==> config.mk <==
export PLATFORM = ihp-sg13g2
export DESIGN_NAME = delay_chain_sensor
export DESIGN_NICKNAME = d
export VERILOG_FILES = /design/src/rtl/delay_chain_sensor.sv
export SDC_FILE = /design/constraint.sdc
export NUM_CORES = 1
export LEC_CHECK = 0
export BUFFER_PORTS_ARGS = -buffer_cell sg13g2_buf_2
export CELL_PAD_IN_SITES_DETAIL_PLACEMENT = 1
export CELL_PAD_IN_SITES_GLOBAL_PLACEMENT = 1
export CORE_MARGIN = 22
export CORE_UTILIZATION = 25
export CTS_CLUSTER_DIAMETER = 150
export DETAILED_ROUTE_END_ITERATION = 10
export PLACE_DENSITY_LB_ADDON = 0.1
export SLEW_MARGIN = 20
export SYNTH_ARGS = -nofsm -noshare
export SYNTH_HDL_FRONTEND = slang
export SYNTH_SLANG_ARGS = --single-unit
==> constraint.sdc <==
create_clock -name clk -period 1.6 [get_ports clk]
set_clock_uncertainty 0.1 [all_clocks]
set_input_delay 0.24 -clock clk [delete_from_list [all_inputs] [get_ports clk]]
set_output_delay 0.24 -clock clk [all_outputs]
set_load 0.01 [all_outputs]
==> src/rtl/delay_chain_sensor.sv <==
// Inverting delay-chain timing sensor: launches edges into a tapped chain, decodes how far
// each edge travelled in one clock and averages over a window. Optional DELAY_CHAIN_SENSOR_MINMAX_EN adds min/max outputs.
module delay_chain_sensor #(
  parameter int CHAIN_LEN   = 100,
  parameter int SAMPLE_LOG2 = 4,
  parameter int SETTLE_CYC  = 4,
  localparam int CW = $clog2(CHAIN_LEN + 1),
  localparam int AW = CW + SAMPLE_LOG2
) (
  input  logic          clk,
  input  logic          rstN,
  input  logic          start,
  output logic          busy,
  output logic          done,
  output logic [AW-1:0] sumCount,
  output logic [CW-1:0] avgCount,
  output logic          bubbleErr
`ifdef DELAY_CHAIN_SENSOR_MINMAX_EN
  ,
  output logic [CW-1:0] minCount,
  output logic [CW-1:0] maxCount
`endif
);

  localparam int SW = $clog2(SETTLE_CYC + 1);

  typedef enum logic [2:0] {IDLE, PREP, LAUNCH, CAP, SYNC, ACC, DONE} stateT;

  stateT stateReg, stateNext;

  logic                   launchReg;
  logic [CHAIN_LEN-1:0]   chainOut;
  logic [CHAIN_LEN-1:0]   tapW;
  logic [CHAIN_LEN-1:0]   capReg;
  logic [CHAIN_LEN-1:0]   capSync;
  logic [CHAIN_LEN-1:0]   tNorm;
  logic [SW-1:0]          settleCnt;
  logic [SAMPLE_LOG2-1:0] sampleCnt;
  logic [AW-1:0]          sumReg;
  logic                   busyReg;
  logic                   doneReg;
  logic                   bubbleReg;
  logic [CW-1:0]          tapCount;
  logic                   bubbleNow;
  logic                   seenZero;
  logic                   settleDone;
  logic                   lastSample;
  logic                   winClear;
  logic                   accEn;
  logic                   settleInc;
  logic                   launchNext;
  logic                   busyNext;
  logic                   doneNext;

  // Each stage is one inverter; stage 0 is driven by the launch register.
  for (genvar gi = 0; gi < CHAIN_LEN; gi++) begin : gStage
    logic stageIn;
    logic stageOut;
    if (gi == 0) begin : gFirst
      assign stageIn = launchReg;
    end else begin : gNext
      assign stageIn = gStage[gi-1].stageOut;
    end
    assign stageOut     = ~stageIn;
    assign chainOut[gi] = stageOut;
  end

  assign tapW = chainOut;

  // Even stages invert a rising launch edge into a low tap, so flip them back.
  for (genvar gi = 0; gi < CHAIN_LEN; gi++) begin : gNorm
    assign tNorm[gi] = capSync[gi] ^ ((gi % 2) == 0);
  end

  always_ff @(posedge clk or negedge rstN) begin
    if (!rstN) begin
      capReg  <= '0;
      capSync <= '0;
    end else begin
      capReg  <= tapW;
      capSync <= capReg;
    end
  end

  // Leading-ones count; any one seen after the first zero is a bubble.
  always_comb begin
    tapCount  = '0;
    bubbleNow = 1'b0;
    seenZero  = 1'b0;
    for (int k = 0; k < CHAIN_LEN; k++) begin
      if (!tNorm[k]) begin
        seenZero = 1'b1;
      end else if (seenZero) begin
        bubbleNow = 1'b1;
      end else begin
        tapCount = tapCount + CW'(1);
      end
    end
  end

  assign settleDone = (settleCnt == SW'(SETTLE_CYC - 1));
  assign lastSample = (sampleCnt == '1);

  always_ff @(posedge clk or negedge rstN) begin
    if (!rstN) begin
      stateReg <= IDLE;
    end else begin
      stateReg <= stateNext;
    end
  end

  always_comb begin
    stateNext = stateReg;
    case (stateReg)
      IDLE:    if (start) stateNext = PREP;
      PREP:    if (settleDone) stateNext = LAUNCH;
      LAUNCH:  stateNext = CAP;
      CAP:     stateNext = SYNC;
      SYNC:    stateNext = ACC;
      ACC:     stateNext = lastSample ? DONE : PREP;
      DONE:    stateNext = IDLE;
      default: stateNext = IDLE;
    endcase
  end

  always_comb begin
    winClear   = (stateReg == IDLE) && start;
    settleInc  = (stateReg == PREP) && !settleDone;
    accEn      = (stateReg == ACC);
    launchNext = (stateNext == CAP) || (stateNext == SYNC) || (stateNext == ACC);
    doneNext   = (stateReg == DONE);
    busyNext   = busyReg;
    if (winClear) begin
      busyNext = 1'b1;
    end else if (stateReg == DONE) begin
      busyNext = 1'b0;
    end
  end

  always_ff @(posedge clk or negedge rstN) begin
    if (!rstN) begin
      launchReg <= 1'b0;
      busyReg   <= 1'b0;
      doneReg   <= 1'b0;
      settleCnt <= '0;
      sampleCnt <= '0;
      sumReg    <= '0;
      bubbleReg <= 1'b0;
    end else begin
      launchReg <= launchNext;
      busyReg   <= busyNext;
      doneReg   <= doneNext;
      if (winClear || (stateReg == PREP && settleDone)) begin
        settleCnt <= '0;
      end else if (settleInc) begin
        settleCnt <= settleCnt + SW'(1);
      end
      if (winClear) begin
        sampleCnt <= '0;
        sumReg    <= '0;
        bubbleReg <= 1'b0;
      end else if (accEn) begin
        sampleCnt <= sampleCnt + SAMPLE_LOG2'(1);
        sumReg    <= sumReg + AW'(tapCount);
        bubbleReg <= bubbleReg | bubbleNow;
      end
    end
  end

`ifdef DELAY_CHAIN_SENSOR_MINMAX_EN
  logic [CW-1:0] minReg;
  logic [CW-1:0] maxReg;

  always_ff @(posedge clk or negedge rstN) begin
    if (!rstN) begin
      minReg <= '0;
      maxReg <= '0;
    end else if (winClear) begin
      minReg <= CW'(CHAIN_LEN);
      maxReg <= '0;
    end else if (accEn) begin
      if (tapCount < minReg) minReg <= tapCount;
      if (tapCount > maxReg) maxReg <= tapCount;
    end
  end

  assign minCount = minReg;
  assign maxCount = maxReg;
`endif

  assign busy      = busyReg;
  assign done      = doneReg;
  assign sumCount  = sumReg;
  assign avgCount  = sumReg[AW-1:SAMPLE_LOG2];
  assign bubbleErr = bubbleReg;

endmodule

After elaboration in Yosys (flattened, before gate mapping)
Cells that the tools add are included.
{"block": "op_classes", "addsub": 102, "eq_ne": 11, "n_mux": 509, "bitwise_logic": 2, "reduce_logical": 11}
{"cell": "two-way mux 7 bit", "count": 198}
{"cell": "adder 7 x 1 -> 7 bit, second input constant", "count": 98}
{"cell": "two-way mux 1 bit", "count": 301}
{"cell": "two-way mux 11 bit", "count": 2}
{"cell": "case mux 3 bit (6 select lines)", "count": 1}
{"cell": "equality test 3 bit, second input constant", "count": 5}
{"cell": "two-way mux 3 bit", "count": 5}
{"cell": "equality test 3 x 2 -> 1 bit, second input constant", "count": 4}
{"cell": "adder 11 x 7 -> 11 bit", "count": 1}
{"cell": "two-way mux 4 bit", "count": 2}
{"cell": "nonzero test 2 bit", "count": 3}
{"cell": "adder 4 x 1 -> 4 bit, second input constant", "count": 1}
{"cell": "equality test 4 bit, second input constant", "count": 1}
{"cell": "adder 3 x 1 -> 3 bit, second input constant", "count": 1}
{"cell": "equality test 3 x 1 -> 1 bit, second input constant", "count": 1}
{"cell": "logical AND 1 bit", "count": 3}
{"cell": "zero test 3 bit", "count": 1}
{"cell": "logical OR 1 bit", "count": 3}
{"cell": "adder 1 x 1 -> 2 bit, second input constant", "count": 1}
{"cell": "zero test 1 bit", "count": 1}
{"cell": "inverter 1 bit", "count": 1}
{"cell": "OR 1 bit", "count": 1}
{"block": "totals", "ff_bits": 225, "out_inout_bits": 21, "wordCells": 645}

Logic depth before layout (Yosys ltp)
Gate-level depths: netlist (run 1).
{"block": "logic_depth", "ltp_word": 301, "depth_mapped": 8}

Worst setup path before layout (run 1)
No wires, ideal clock.
{"block": "synth_path", "path_type": "flip-flop to flip-flop", "start": "register stateReg[2]", "end": "register sumReg[10] (netlist: sumCount[10])", "arrival_time_ns": 0.927, "required_ns": 1.383, "slack_ns": 0.456, "path_stages_with_launch": 8, "synth_period_minus_slack_ns": 1.144, "cell_sequence": "dfrbpq_1 buf_16 inv_8 nor3_2 a22oi_1 buf_4 or4_1 nand2_1"}
{"block": "synth_between", "elab_chain_len": 3, "word_cells_on_any_way": 5}
{"element": "start: declaration", "line_no": "29", "text": "stateT stateReg, stateNext;"}
{"element": "start signal: assignment", "line_no": "108", "text": "stateReg <= stateNext;"}
{"element": "zero test 3 bit", "line_no": "127", "text": "winClear = (stateReg == IDLE) && start;"}
{"element": "logical AND 1 bit", "line_no": "127"}
{"element": "two-way mux 11 bit / nonzero test 2 bit (equally long branches)"}
{"element": "end signal: assignment", "line_no": "164", "text": "sumReg <= sumReg + AW'(tapCount);"}
{"element": "end: declaration", "line_no": "39", "text": "logic [AW-1:0] sumReg;"}
Several ways; a longest one is shown, not always the timed one.
A chain may end at the register's enable or synchronous reset.

Final worst setup path (run 1)
{"block": "layout_path", "start": "register sumReg[2] (netlist: sumCount[2])", "end": "register sumReg[10] (netlist: sumCount[10])"}
{"block": "layout_between", "elab_chain_len": 3}
{"element": "adder 11 x 7 -> 11 bit", "line_no": "164"}
{"element": "two-way mux 11 bit", "line_no": "162", "text": "end else if (accEn) begin"}
{"element": "two-way mux 11 bit", "line_no": "158", "text": "if (winClear) begin"}
No other way between the ends. The select of a mux whose other input is x is not followed.

==> tab_implementation.tex, run 1 <==
\begin{tabular}{lr}
\hline
Metric & Value \\
\hline
\multicolumn{2}{l}{\textbf{Synth}} \\
\quad Area of the mapped netlist & 0.00265 sq mm \\
\quad Top cell type by total area after synthesis & sg13g2\_dfrbpq\_1 \\
\quad Top-area cell type share of the netlist area & 53.6\% \\
\quad Count of mapped cells out of synthesis & 154 \\
\quad Primary FF master, synth & sg13g2\_dfrbpq\_1 \\
\quad Most repeated cell in the gate-level netlist after synthesis & sg13g2\_dfrbpq\_1 \\
\quad Number of distinct library cell variants in the gate-level netlist after synthesis & 29 \\
\quad Seq/Total Area, Yosys & 53.6\% \\
\quad Number of synthesized register bits & 29 \\
\quad Avg Synthesized Cell Area & 17.2 sq um \\
\quad Biggest area contributors in the synthesized netlist & sg13g2\_dfrbpq\_1, sg13g2\_nor2\_1, sg13g2\_a21oi\_1, sg13g2\_o21ai\_1, sg13g2\_xor2\_1 \\
\quad Post-synth net total & 157 \\
\quad Leading post-synthesis cells by instance count & sg13g2\_dfrbpq\_1, sg13g2\_nor2\_1, sg13g2\_a21oi\_1 \\
\quad Yosys Warn Count & 1 \\
\multicolumn{2}{l}{\textbf{Critical path}} \\
\quad Worst-path fanout max & 7 \\
\quad Reg2reg setup slack & 270 ps \\
\quad Critical path cell sequence & nand3\_1 -> nor3\_1 -> a22oi\_1 -> or4\_1 -> nand2\_1 \\
\quad Data required time of the critical path & 1600 ps \\
\quad Kind of cell adding the most delay to the critical path & simple AND/OR/NAND/NOR gates \\
\quad Data arrival, critical path & 1330 ps \\
\quad Critical path buffer and inverter count & 0 \\
\quad Highest-delay cell along the critical path & sg13g2\_a22oi\_1 \\
\quad Startpoint types & flip-flop \\
\quad Max incr delay on CP & 290 ps \\
\quad Critical Setup Path Class & reg -> reg \\
\quad Critical path endpoint category & flip-flop \\
\multicolumn{2}{l}{\textbf{Cells and area}} \\
\quad Synthesis-to-layout area growth & 9.93\% \\
\quad Filler Cells Inserted & 770 \\
\quad Fin cells & 187 \\
\quad Non-Filler Cell Area, Final & 0.00291 sq mm \\
\quad Ratio of cells with drive above 1 in the final layout & 19.3\% \\
\quad Final Net Count & 189 \\
\quad Inserted Diodes & 0 \\
\multicolumn{2}{l}{\textbf{Clock tree}} \\
\quad Root Buffer & sg13g2\_buf\_4 \\
\quad Setup bufs post-CTS & 0 \\
\quad Clock insertion delay at the later pin of the skew report & 220 ps \\
\quad CTS Hold Bufs & 0 \\
\quad Cts bufs inserted & 9 \\
\quad CTS H-Tree Depth & 3 \\
\quad CTS resizes & 0 \\
\quad Clock Tree Buf Depth & 2 \\
\quad CTS clk-pin slew, worst paths & 40 ps \\
\quad TritonCTS clock tree & built \\
\quad Number of clock sinks & 29 \\
\multicolumn{2}{l}{\textbf{Timing}} \\
\quad Worst Tran Pin Value & 387 ps \\
\quad Setup repair after global routing missed its margin & no \\
\quad Achievable frequency & 752 MHz \\
\quad Setup-violating endpoint count in the final report & 0 \\
\quad Number of failing hold endpoints at the final stage & 0 \\
\quad Smallest setup slack after layout & 271 ps \\
\quad Fin crit period & 1330 ps \\
\quad Number of max-slew violations in the final report & 0 \\
\quad Max-slew headroom at the worst pin & 84.6\% \\
\quad Number of max-fanout violations in the final report & 0 \\
\quad Ratio of final minimum period to clock period & 83.1\% \\
\quad Total Neg Setup Slack & 0 ps \\
\multicolumn{2}{l}{\textbf{Detailed routing}} \\
\quad Per-cell via count in the routed design & 6.03 \\
\quad DRC violations left & 0 \\
\quad Routed length per instance & 26.0 um \\
\quad Remaining number of nets flagged by the antenna check after routing & 0 \\
\quad Sum of routed wire length over all layers & 4.87 mm \\
\quad Total number of vias & 1128 \\
\quad Count of routing violations after the opening detailed-route iteration & 37 \\
\quad First-pass iteration count of the detailed router & 3 \\
\multicolumn{2}{l}{\textbf{Power and ir drop}} \\
\quad Leakage power & 467 nW \\
\quad Sum of internal, switching and leakage power & 0.00215 W \\
\quad Maximum resistive drop on vdd & 0.00259 V \\
\quad Cell area power density & 737 mW/mm\^{}2 \\
\multicolumn{2}{l}{\textbf{Placed design}} \\
\quad Number of buffers added on ports & 23 \\
\quad DP Wirelength & 3.80 mm \\
\quad Number of placed instances, taps included & 175 \\
\quad Placer Congestion & 0.523 \\
\quad Worst setup slack before clock tree synthesis & 261 ps \\
\quad Dpl cell area & 0.00277 sq mm \\
\multicolumn{2}{l}{\textbf{Die}} \\
\quad Number of top-level pins & 24 \\
\quad Core Area & 0.0105 sq mm \\
\quad Die Span X & 147 um \\
\quad Initial Utilization & 25.3\% \\
\quad Chip Height & 147 um \\
\quad Number of placement rows & 27 \\
\quad Well Taps & 0 \\
\quad Area enclosed by the die boundary & 0.0216 sq mm \\
\multicolumn{2}{l}{\textbf{Global route}} \\
\quad Number of antenna violations at the first check in global routing & 0 \\
\quad Maximum number of pins on one net before global-route repair & 9 \\
\quad Total track usage & 3.37\% \\
\quad Vias in the first global route & 1189 \\
\quad GRT Residual Overflow & 0 \\
\quad Wire length of the first global-routing pass & 7.71 mm \\
\multicolumn{2}{l}{\textbf{Job}} \\
\quad Max-cap check violation count & 0 \\
\multicolumn{2}{l}{\textbf{Worst hold path}} \\
\quad Classification of the worst-slack hold path & reg -> reg \\
\multicolumn{2}{l}{\textbf{Run status}} \\
\quad Run status & finished, final reports clean \\
\hline
\end{tabular}
cell families (layout without fill, tap and decap cells):
| family | count (synthesis) | count (layout) | share of synthesized area (%) |
|---|---|---|---|
| xor gates and xnor gates | 9 | 9 | 4.93 |
| and+or+nand+nor | 62 | 62 | 21.0 |
| DFF | 29 | 29 | 53.6 |
| AOI/OAI and AO/OA | 31 | 31 | 11.2 |
| buffers and inverters | 23 | 56 | 9.25 |
registers in the layout, indices dropped and copies added, names as in the netlist:
| name | count |
|---|---|
| capReg | 2 |
| capSync | 2 |
| busy | 1 |
| settleCnt | 3 |
| sampleCnt | 4 |
| sumCount | 11 |
| bubbleErr | 1 |
| done | 1 |
| stateReg | 3 |
| gStage.stageIn | 1 |
placed cells by master, fill, tap and decap left out, types with 5 or more instances in the layout:
cell             Yosys  routed
sg13g2_buf_4         1       9
sg13g2_nor3_1        9       9
sg13g2_a21oi_1      13      13
sg13g2_xor2_1        6       6
sg13g2_nand2_1      11      11
sg13g2_nor2_1       17      17
sg13g2_inv_1         8      11
sg13g2_dfrbpq_1     29      29
sg13g2_buf_1         9      11
sg13g2_nand3_1       5       5
sg13g2_o21ai_1      12      12
sg13g2_buf_2         0      23
metal layers:
layer,routed length (um),vias to the layer above,global-route usage [%]
Metal4,0,0,0
Metal5,0,-,0
Metal3,2130,0,5.64
Metal1,-,604,-
Metal2,2740,524,8.11
final timing paths:
path                              from                 to  depth (start not counted)
max                        sumCount[2]       sumCount[10]                          5
max reg2reg                sumCount[2]       sumCount[10]                          5
min in group asynchronous         rstN       sumCount[10]                          1
min                         capReg[98]        capSync[98]                          0
min reg2reg                 capReg[98]        capSync[98]                          0
max in group asynchronous         rstN  gStage[0].stageIn                          2
cell type report:
| cell class | instances | area (sq um) | share of cell area (%) |
|---|---|---|---|
| sequential | 29 | 1420 | 48.8 |
| multi-input combinational | 102 | 983 | 33.8 |
| timing repair buffer | 34 | 288 | 9.91 |
| clock buffer | 9 | 131 | 4.49 |
| inverter | 10 | 72.6 | 2.49 |
| clock inverter | 3 | 16.3 | 0.561 |
metrics by stage:
stage	util, %	hold slack, ps
6_report	27.8	96.7
5_1_grt	27.8	100
4_1_cts	27.8	98.5
3_5_place_dp	26.4	84.8
3_3_place_gp	26.4	87.2
2_1_floorplan	-	83.6
where the power goes:
| part | internal (W) | total (W) | switching [W] |
|---|---|---|---|
| Combinational | 0.000181 | 0.000444 | 0.000262 |
| Clock | 0.000211 | 0.000388 | 0.000177 |
| Sequential | 0.00121 | 0.00132 | 0.000106 |
(Power assumes the default switching activity.)
==> run 2, diff against run 1 <==
clock period = 1.3 ns   (was 1.6 ns; I/O delays follow)
==> run 2 against run 1 <==
Net effect: critical path depth increased by 1; sequential power up 23%; worst setup slack got worse by 160 ps; final area up 3.2%; non-clock buffer count up 8; count of clock-buffer cells in the layout stayed put; die area did not move; combinational power up 36%; global-route usage up 0.12 points; utilization up 0.90 points.
==> tab_implementation.tex, run 2 (synthesis gave the netlist of run 1 again) <==
\begin{tabular}{lr}
\hline
Metric & Value \\
\hline
\multicolumn{2}{l}{\textbf{Clock tree}} \\
\quad CTS H-Tree Depth & 3 (unchanged) \\
\quad Clock insertion delay at the later pin of the skew report & 220 ps (about the same) \\
\quad Cts bufs inserted & 9 (unchanged) \\
\quad Clock Tree Buf Depth & 2 (unchanged) \\
\quad Number of clock sinks & 29 (unchanged) \\
\quad CTS Hold Bufs & 0 (unchanged) \\
\quad Root Buffer & sg13g2\_buf\_4 \\
\quad TritonCTS clock tree & built \\
\quad CTS clk-pin slew, worst paths & 40 ps (about the same) \\
\multicolumn{2}{l}{\textbf{Detailed routing}} \\
\quad Routed length per instance & 25.5 um (-1.9\%) \\
\quad First-pass iteration count of the detailed router & 4 (+1) \\
\quad Remaining number of nets flagged by the antenna check after routing & 0 (unchanged) \\
\quad DRC violations left & 0 (unchanged) \\
\quad Metal4 routed wirelength & 7 um (+7 um) \\
\quad Metal2 wire length & 2.71 mm (-1.2\%) \\
\quad Per-cell via count in the routed design & 5.83 (-3.3\%) \\
\quad Count of routing violations after the opening detailed-route iteration & 34 (-8.1\%) \\
\quad Routed length on Metal3 & 2.27 mm (+6.6\%) \\
\quad Sum of routed wire length over all layers & 4.98 mm (+2.3\%) \\
\quad Total number of vias & 1137 (+0.80\%) \\
\multicolumn{2}{l}{\textbf{Cells and area}} \\
\quad Inserted Diodes & 0 (unchanged) \\
\quad Most used cells in the layout excluding fill and tap cells & sg13g2\_dfrbpq\_1, sg13g2\_buf\_2, sg13g2\_nor2\_1, sg13g2\_buf\_1, sg13g2\_a21oi\_1 \\
\quad Non-Filler Cell Area, Final & 0.00301 sq mm (+3.2\%) \\
\quad Most common cell after layout, fill and taps aside & sg13g2\_dfrbpq\_1 \\
\quad Synthesis-to-layout area growth & 13.5\% \\
\quad Ratio of cells with drive above 1 in the final layout & 21.5\% (+2.3 points) \\
\quad Final Net Count & 197 (+4.2\%) \\
\quad Filler Cells Inserted & 770 (unchanged) \\
\quad Number of flip-flops in the largest register & 11 (unchanged) \\
\multicolumn{2}{l}{\textbf{Die}} \\
\quad Area enclosed by the die boundary & 0.0216 sq mm (unchanged) \\
\quad Die Span X & 147 um (unchanged) \\
\quad Core Area & 0.0105 sq mm (unchanged) \\
\quad Initial Utilization & 25.3\% (unchanged) \\
\quad Chip Height & 147 um (unchanged) \\
\quad Number of placement rows & 27 (unchanged) \\
\quad Number of top-level pins & 24 (unchanged) \\
\quad Well Taps & 0 (unchanged) \\
\multicolumn{2}{l}{\textbf{Timing}} \\
\quad Number of max-fanout violations in the final report & 0 (unchanged) \\
\quad Total Neg Setup Slack & 0 ps (unchanged) \\
\quad Worst Tran Pin Value & 237 ps (-150 ps) \\
\quad Number of max-slew violations in the final report & 0 (unchanged) \\
\quad Fin crit period & 1190 ps (-140 ps) \\
\quad Setup-violating endpoint count in the final report & 0 (unchanged) \\
\quad Achievable frequency & 841 MHz (+12\%) \\
\quad Ratio of final minimum period to clock period & 91.5\% (+8.4 points) \\
\quad Worst hold margin & 93.9 ps (-2.73 ps) \\
\quad Max-slew headroom at the worst pin & 90.5\% (+6.0 points) \\
\quad Number of failing hold endpoints at the final stage & 0 (unchanged) \\
\multicolumn{2}{l}{\textbf{Global route}} \\
\quad Total track usage & 3.49\% (+0.12 points) \\
\quad Maximum number of pins on one net before global-route repair & 9 (unchanged) \\
\quad Number of antenna violations at the first check in global routing & 0 (unchanged) \\
\quad Wire length of the first global-routing pass & 7.96 mm (+3.2\%) \\
\quad Vias in the first global route & 1213 (+2.0\%) \\
\quad GRT Residual Overflow & 0 (unchanged) \\
\multicolumn{2}{l}{\textbf{Power and ir drop}} \\
\quad Leakage power & 463 nW (-0.93\%) \\
\quad Cell area power density & 901 mW/mm\^{}2 (+22\%) \\
\quad Maximum resistive drop on vdd & 0.00547 V (+110\%) \\
\multicolumn{2}{l}{\textbf{Worst hold path}} \\
\quad Classification of the worst-slack hold path & reg -> reg \\
\quad Min-Delay Path Depth & 0 (unchanged) \\
\multicolumn{2}{l}{\textbf{Placed design}} \\
\quad DP Wirelength & 3.88 mm (+1.9\%) \\
\quad Placer Congestion & 0.522 (about the same) \\
\quad Number of buffers added on ports & 23 (unchanged) \\
\quad Dpl cell area & 0.00282 sq mm (+2.1\%) \\
\multicolumn{2}{l}{\textbf{Job}} \\
\quad Max-cap check violation count & 0 (unchanged) \\
\multicolumn{2}{l}{\textbf{Critical path}} \\
\quad Startpoint types & flip-flop \\
\quad Worst-path fanout max & 4 (-3) \\
\quad Data required time of the critical path & 1300 ps (-300 ps) \\
\quad Data arrival, critical path & 1190 ps (-140 ps) \\
\quad Cells on worst reg2reg path & 6 (+1) \\
\quad Critical path endpoint category & flip-flop \\
\quad Critical Setup Path Class & reg -> reg \\
\multicolumn{2}{l}{\textbf{Run status}} \\
\quad Run status & finished, final reports clean \\
\hline
\end{tabular}
## run 2: cell count changes in the layout (fill, tap and decap cells not counted)
| cell | previous run | this run |
|---|---|---|
| sg13g2_nor3_2 | 2 | 3 |
| sg13g2_buf_1 | 11 | 14 |
| sg13g2_buf_8 | 0 | 1 |
| sg13g2_nor3_1 | 9 | 8 |
| sg13g2_buf_2 | 23 | 26 |
| sg13g2_buf_4 | 9 | 10 |
## run 2: worst paths after layout
kind,from,end,slack [ps]
worst max-delay path,stateReg[2],sampleCnt[3],110
worst min-delay path,capReg[97],capSync[97],90
worst max register to register,stateReg[2],sampleCnt[3],110
worst min register to register,capReg[97],capSync[97],90
max in group asynchronous,rstN,sumCount[6],700
min in group asynchronous,rstN,sumCount[7],100
## run 2: critical path: stages (launching register included)
cell and delay [ps]:
sg13g2_dfrbpq_1 270, sg13g2_inv_8 50, sg13g2_nor3_2 170, sg13g2_buf_1 160
sg13g2_nand4_1 140, sg13g2_xor2_1 120, sg13g2_nor2_1 60
## run 2: cell type report
type	count	area (sq um)	area share (%)
multi-input cells	102	991	33.0
clock inverters	3	16.3	0.543
flip-flops and latches	29	1420	47.3
repair buffers	42	376	12.5
clock buffers	9	131	4.35
inverters	10	72.6	2.41
## run 2: power breakdown
part | switching [W] | internal (W)
Sequential | 0.000129 | 0.00149
Combinational | 0.000338 | 0.000267
Clock | 0.000227 | 0.000259
Total | 0.000694 | 0.00201
## run 2: repair_timing
item                       in CTS  in global routing
setup buffers                   0                  3
setup endpoints to repair       0                  5
gates resized for setup         0                  1
## run 2: metrics by stage
stage / std cells / util [%] / worst slack [ps] / total power (W)
2_1_floorplan: 154 / - / 156 / 0.00208
3_3_place_gp: 180 / 26.9 / 83.2 / 0.00222
3_5_place_dp: 180 / 26.9 / 34.5 / 0.00223
4_1_cts: 192 / 28.3 / 26.8 / 0.00273
5_1_grt: 195 / 28.7 / -2.69 / 0.00287
6_report: 195 / 28.7 / 111 / 0.00271
## run 2: metal layers
| layer | global-route usage, % | part of all wire [%] | up-vias |
|---|---|---|---|
| Metal1 | - | - | 621 |
| Metal2 | 8.54 | 54 | 514 |
| Metal3 | 5.72 | 45 | 2 |
| Metal4 | 0 | 0.14 | 0 |
| Metal5 | 0 | 0 | - |
==> run 3, diff against run 2 <==
CTS_BUF_LIST = sg13g2_buf_8   (was unset)
==> run 3 against run 2 <==
Net effect: global-route usage barely moved; utilization is 0.78 points higher; combinational power barely moved; critical path type unchanged; critical endpoint unchanged; largest power group unchanged.
==> tab_implementation.tex, run 3 (synthesis gave the netlist of run 1 again) <==
\begin{tabular}{lr}
\hline
Metric & Value \\
\hline
\multicolumn{2}{l}{\textbf{Detailed routing}} \\
\quad DRC violations left & 0 (unchanged) \\
\quad Remaining number of nets flagged by the antenna check after routing & 0 (unchanged) \\
\quad Count of routing violations after the opening detailed-route iteration & 31 (-8.8\%) \\
\quad Total number of vias & 1136 (-0.088\%) \\
\quad Sum of routed wire length over all layers & 4.94 mm (-0.92\%) \\
\quad Per-cell via count in the routed design & 5.83 (about the same) \\
\quad First-pass iteration count of the detailed router & 4 (unchanged) \\
\quad Routed length per instance & 25.3 um (-0.92\%) \\
\multicolumn{2}{l}{\textbf{Cells and area}} \\
\quad Most used cells in the layout excluding fill and tap cells & sg13g2\_dfrbpq\_1, sg13g2\_buf\_2, sg13g2\_nor2\_1, sg13g2\_buf\_1, sg13g2\_a21oi\_1 \\
\quad Post-Route Utilization & 29.5\% (+0.78 points) \\
\quad Most common cell after layout, fill and taps aside & sg13g2\_dfrbpq\_1 \\
\quad Filler Cells Inserted & 763 (-0.91\%) \\
\quad Number of flip-flops in the largest register & 11 (unchanged) \\
\quad Synthesis-to-layout area growth & 16.6\% \\
\quad Inserted Diodes & 0 (unchanged) \\
\quad Final Net Count & 197 (unchanged) \\
\quad Ratio of cells with drive above 1 in the final layout & 21.5\% (unchanged) \\
\multicolumn{2}{l}{\textbf{Timing}} \\
\quad Achievable frequency & 844 MHz (+0.36\%) \\
\quad Number of failing hold endpoints at the final stage & 0 (unchanged) \\
\quad Fin crit period & 1180 ps (-4.29 ps) \\
\quad Worst Tran Pin Value & 254 ps (+16.7 ps) \\
\quad Max-slew headroom at the worst pin & 89.9\% (-0.67 points) \\
\quad Total Neg Setup Slack & 0 ps (unchanged) \\
\quad Setup-violating endpoint count in the final report & 0 (unchanged) \\
\quad Number of max-slew violations in the final report & 0 (unchanged) \\
\quad Setup repair after global routing missed its margin & no \\
\quad Number of max-fanout violations in the final report & 0 (unchanged) \\
\quad Ratio of final minimum period to clock period & 91.1\% (-0.33 points) \\
\multicolumn{2}{l}{\textbf{Placed design}} \\
\quad Number of buffers added on ports & 23 (unchanged) \\
\quad DP Wirelength & 3.88 mm (unchanged) \\
\quad Placer Congestion & 0.522 (unchanged) \\
\multicolumn{2}{l}{\textbf{Critical path}} \\
\quad Critical Setup Path Class & reg -> reg \\
\quad Critical path cell sequence & inv\_8 -> nor3\_2 -> buf\_1 -> nand4\_1 -> xor2\_1 -> nor2\_1 \\
\quad Startpoint types & flip-flop \\
\quad R2r endpoint & sampleCnt[3] \\
\quad Critical path endpoint category & flip-flop \\
\quad Cells on worst reg2reg path & 6 (unchanged) \\
\quad Highest-delay cell along the critical path & sg13g2\_dfrbpq\_1 \\
\quad Data arrival, critical path & 1130 ps (-60 ps) \\
\quad Data required time of the critical path & 1250 ps (-50 ps) \\
\quad Worst-path fanout max & 4 (unchanged) \\
\quad Max incr delay on CP & 260 ps (about the same) \\
\quad FF-to-FF Start & stateReg[2] \\
\quad Reg2reg setup slack & 120 ps (about the same) \\
\multicolumn{2}{l}{\textbf{Clock tree}} \\
\quad Number of clock sinks & 29 (unchanged) \\
\quad Cts bufs inserted & 9 (unchanged) \\
\quad CTS clk-pin slew, worst paths & 20 ps (-20 ps) \\
\quad CTS H-Tree Depth & 3 (unchanged) \\
\quad Clock Tree Buf Depth & 2 (unchanged) \\
\quad TritonCTS clock tree & built \\
\quad Root Buffer & sg13g2\_buf\_8 \\
\quad Clock insertion delay at the later pin of the skew report & 170 ps (-50 ps) \\
\multicolumn{2}{l}{\textbf{Global route}} \\
\quad Number of antenna violations at the first check in global routing & 0 (unchanged) \\
\quad Vias in the first global route & 1220 (+0.58\%) \\
\quad Total track usage & 3.44\% (-0.042 points) \\
\quad Maximum number of pins on one net before global-route repair & 9 (unchanged) \\
\quad GRT Residual Overflow & 0 (unchanged) \\
\quad Wire length of the first global-routing pass & 7.92 mm (-0.45\%) \\
\multicolumn{2}{l}{\textbf{Die}} \\
\quad Initial Utilization & 25.3\% (unchanged) \\
\quad Chip Height & 147 um (unchanged) \\
\quad Die Span X & 147 um (unchanged) \\
\quad Number of top-level pins & 24 (unchanged) \\
\quad Core Area & 0.0105 sq mm (unchanged) \\
\quad Well Taps & 0 (unchanged) \\
\quad Area enclosed by the die boundary & 0.0216 sq mm (unchanged) \\
\quad Number of placement rows & 27 (unchanged) \\
\multicolumn{2}{l}{\textbf{Power and ir drop}} \\
\quad Logic gate share of total power & 20.1\% (-2.2 points) \\
\quad Pint & 0.00227 W (+13\%) \\
\quad Cell area power density & 974 mW/mm\^{}2 (+8.2\%) \\
\quad Leakage power & 461 nW (-0.42\%) \\
\quad Share of total power in the clock network & 26.0\% (+8.0 points) \\
\quad Sequential share of power & 53.9\% (-5.8 points) \\
\quad Net Switching & 0.000736 W (+6.2\%) \\
\quad Net switching share of the total power & 24.5\% (-1.1 points) \\
\quad Maximum resistive drop on vdd & 0.00704 V (+29\%) \\
\multicolumn{2}{l}{\textbf{Worst hold path}} \\
\quad Min-Delay Path Depth & 0 (unchanged) \\
\quad Worst hold endpoint & capSync[97] \\
\quad Hold path startpoint & capReg[97] \\
\quad Classification of the worst-slack hold path & reg -> reg \\
\multicolumn{2}{l}{\textbf{Job}} \\
\quad Max-cap check violation count & 0 (unchanged) \\
\multicolumn{2}{l}{\textbf{Run status}} \\
\quad Run status & finished, final reports clean \\
\hline
\end{tabular}
## run 3: stage by stage
stage	hold slack [ps]	setup WS [ps]	power (W)	area [sq um]	std cells
after global routing	99.8	2.93	0.00317	3090	195
after detailed placement	84.8	34.5	0.00223	2820	180
after floorplan	83.6	156	0.00208	2650	154
after global placement	86.4	83.2	0.00222	2820	180
after CTS	91.4	28.3	0.00303	3050	192
final	90.8	115	0.00301	3090	195
## run 3: power groups by stage
stage / logic, W / registers [W] / clock network [W]
6_report: 0.000605 / 0.00162 / 0.000783
5_1_grt: 0.000687 / 0.00164 / 0.000836
4_1_cts: 0.000602 / 0.00162 / 0.000806
3_5_place_dp: 0.000598 / 0.00163 / 0
3_3_place_gp: 0.000595 / 0.00163 / 0
2_1_floorplan: 0.000482 / 0.00160 / 0
## run 3: what timing repair did
| action | in CTS | in global routing |
|---|---|---|
| endpoints found under the hold margin | 0 | 0 |
| setup buffers | 0 | 3 |
| resized for setup | 0 | 1 |
| endpoints found under the setup margin | 0 | 4 |
| hold buffers | 0 | 0 |
## run 3: worst max-delay path by stage
stage / start / end / slack [ps] / cells past startpoint
2_1_floorplan: stateReg[2] / sumCount[10] / 160 / 7
3_3_place_gp: sumCount[2] / sumCount[10] / 80 / 6
3_5_place_dp: stateReg[2] / sumCount[9] / 30 / 6
4_1_cts: stateReg[2] / sumCount[10] / 30 / 6
5_1_grt: stateReg[2] / sumCount[9] / 3 / 7
6_report: stateReg[2] / sampleCnt[3] / 120 / 6
## run 3: layer usage
metal   global-route usage [%]  wire [um]  vias to the layer above
Metal4                       0          0                        0
Metal5                       0          0                        -
Metal1                       -          -                      619
Metal2                    8.26       2640                      517
Metal3                    5.79       2300                        0
## run 3: worst max-delay path, delay by kind of cell (launching register included)
family / cells / cell delay, ps
simple gates: 3 / 370
flops: 1 / 260
buf+inv: 2 / 210
xor+xnor: 1 / 120
## run 3: area by class of cell
class                           count  area [sq um]  share of cell area (%)
Clock buffer                        9           212                    6.87
Clock inverter                      3          16.3                   0.529
Inverter                           10          72.6                    2.35
Multi-Input combinational cell    102           991                    32.1
Sequential cell                    29          1420                    46.0
Timing Repair Buffer               42           376                    12.2
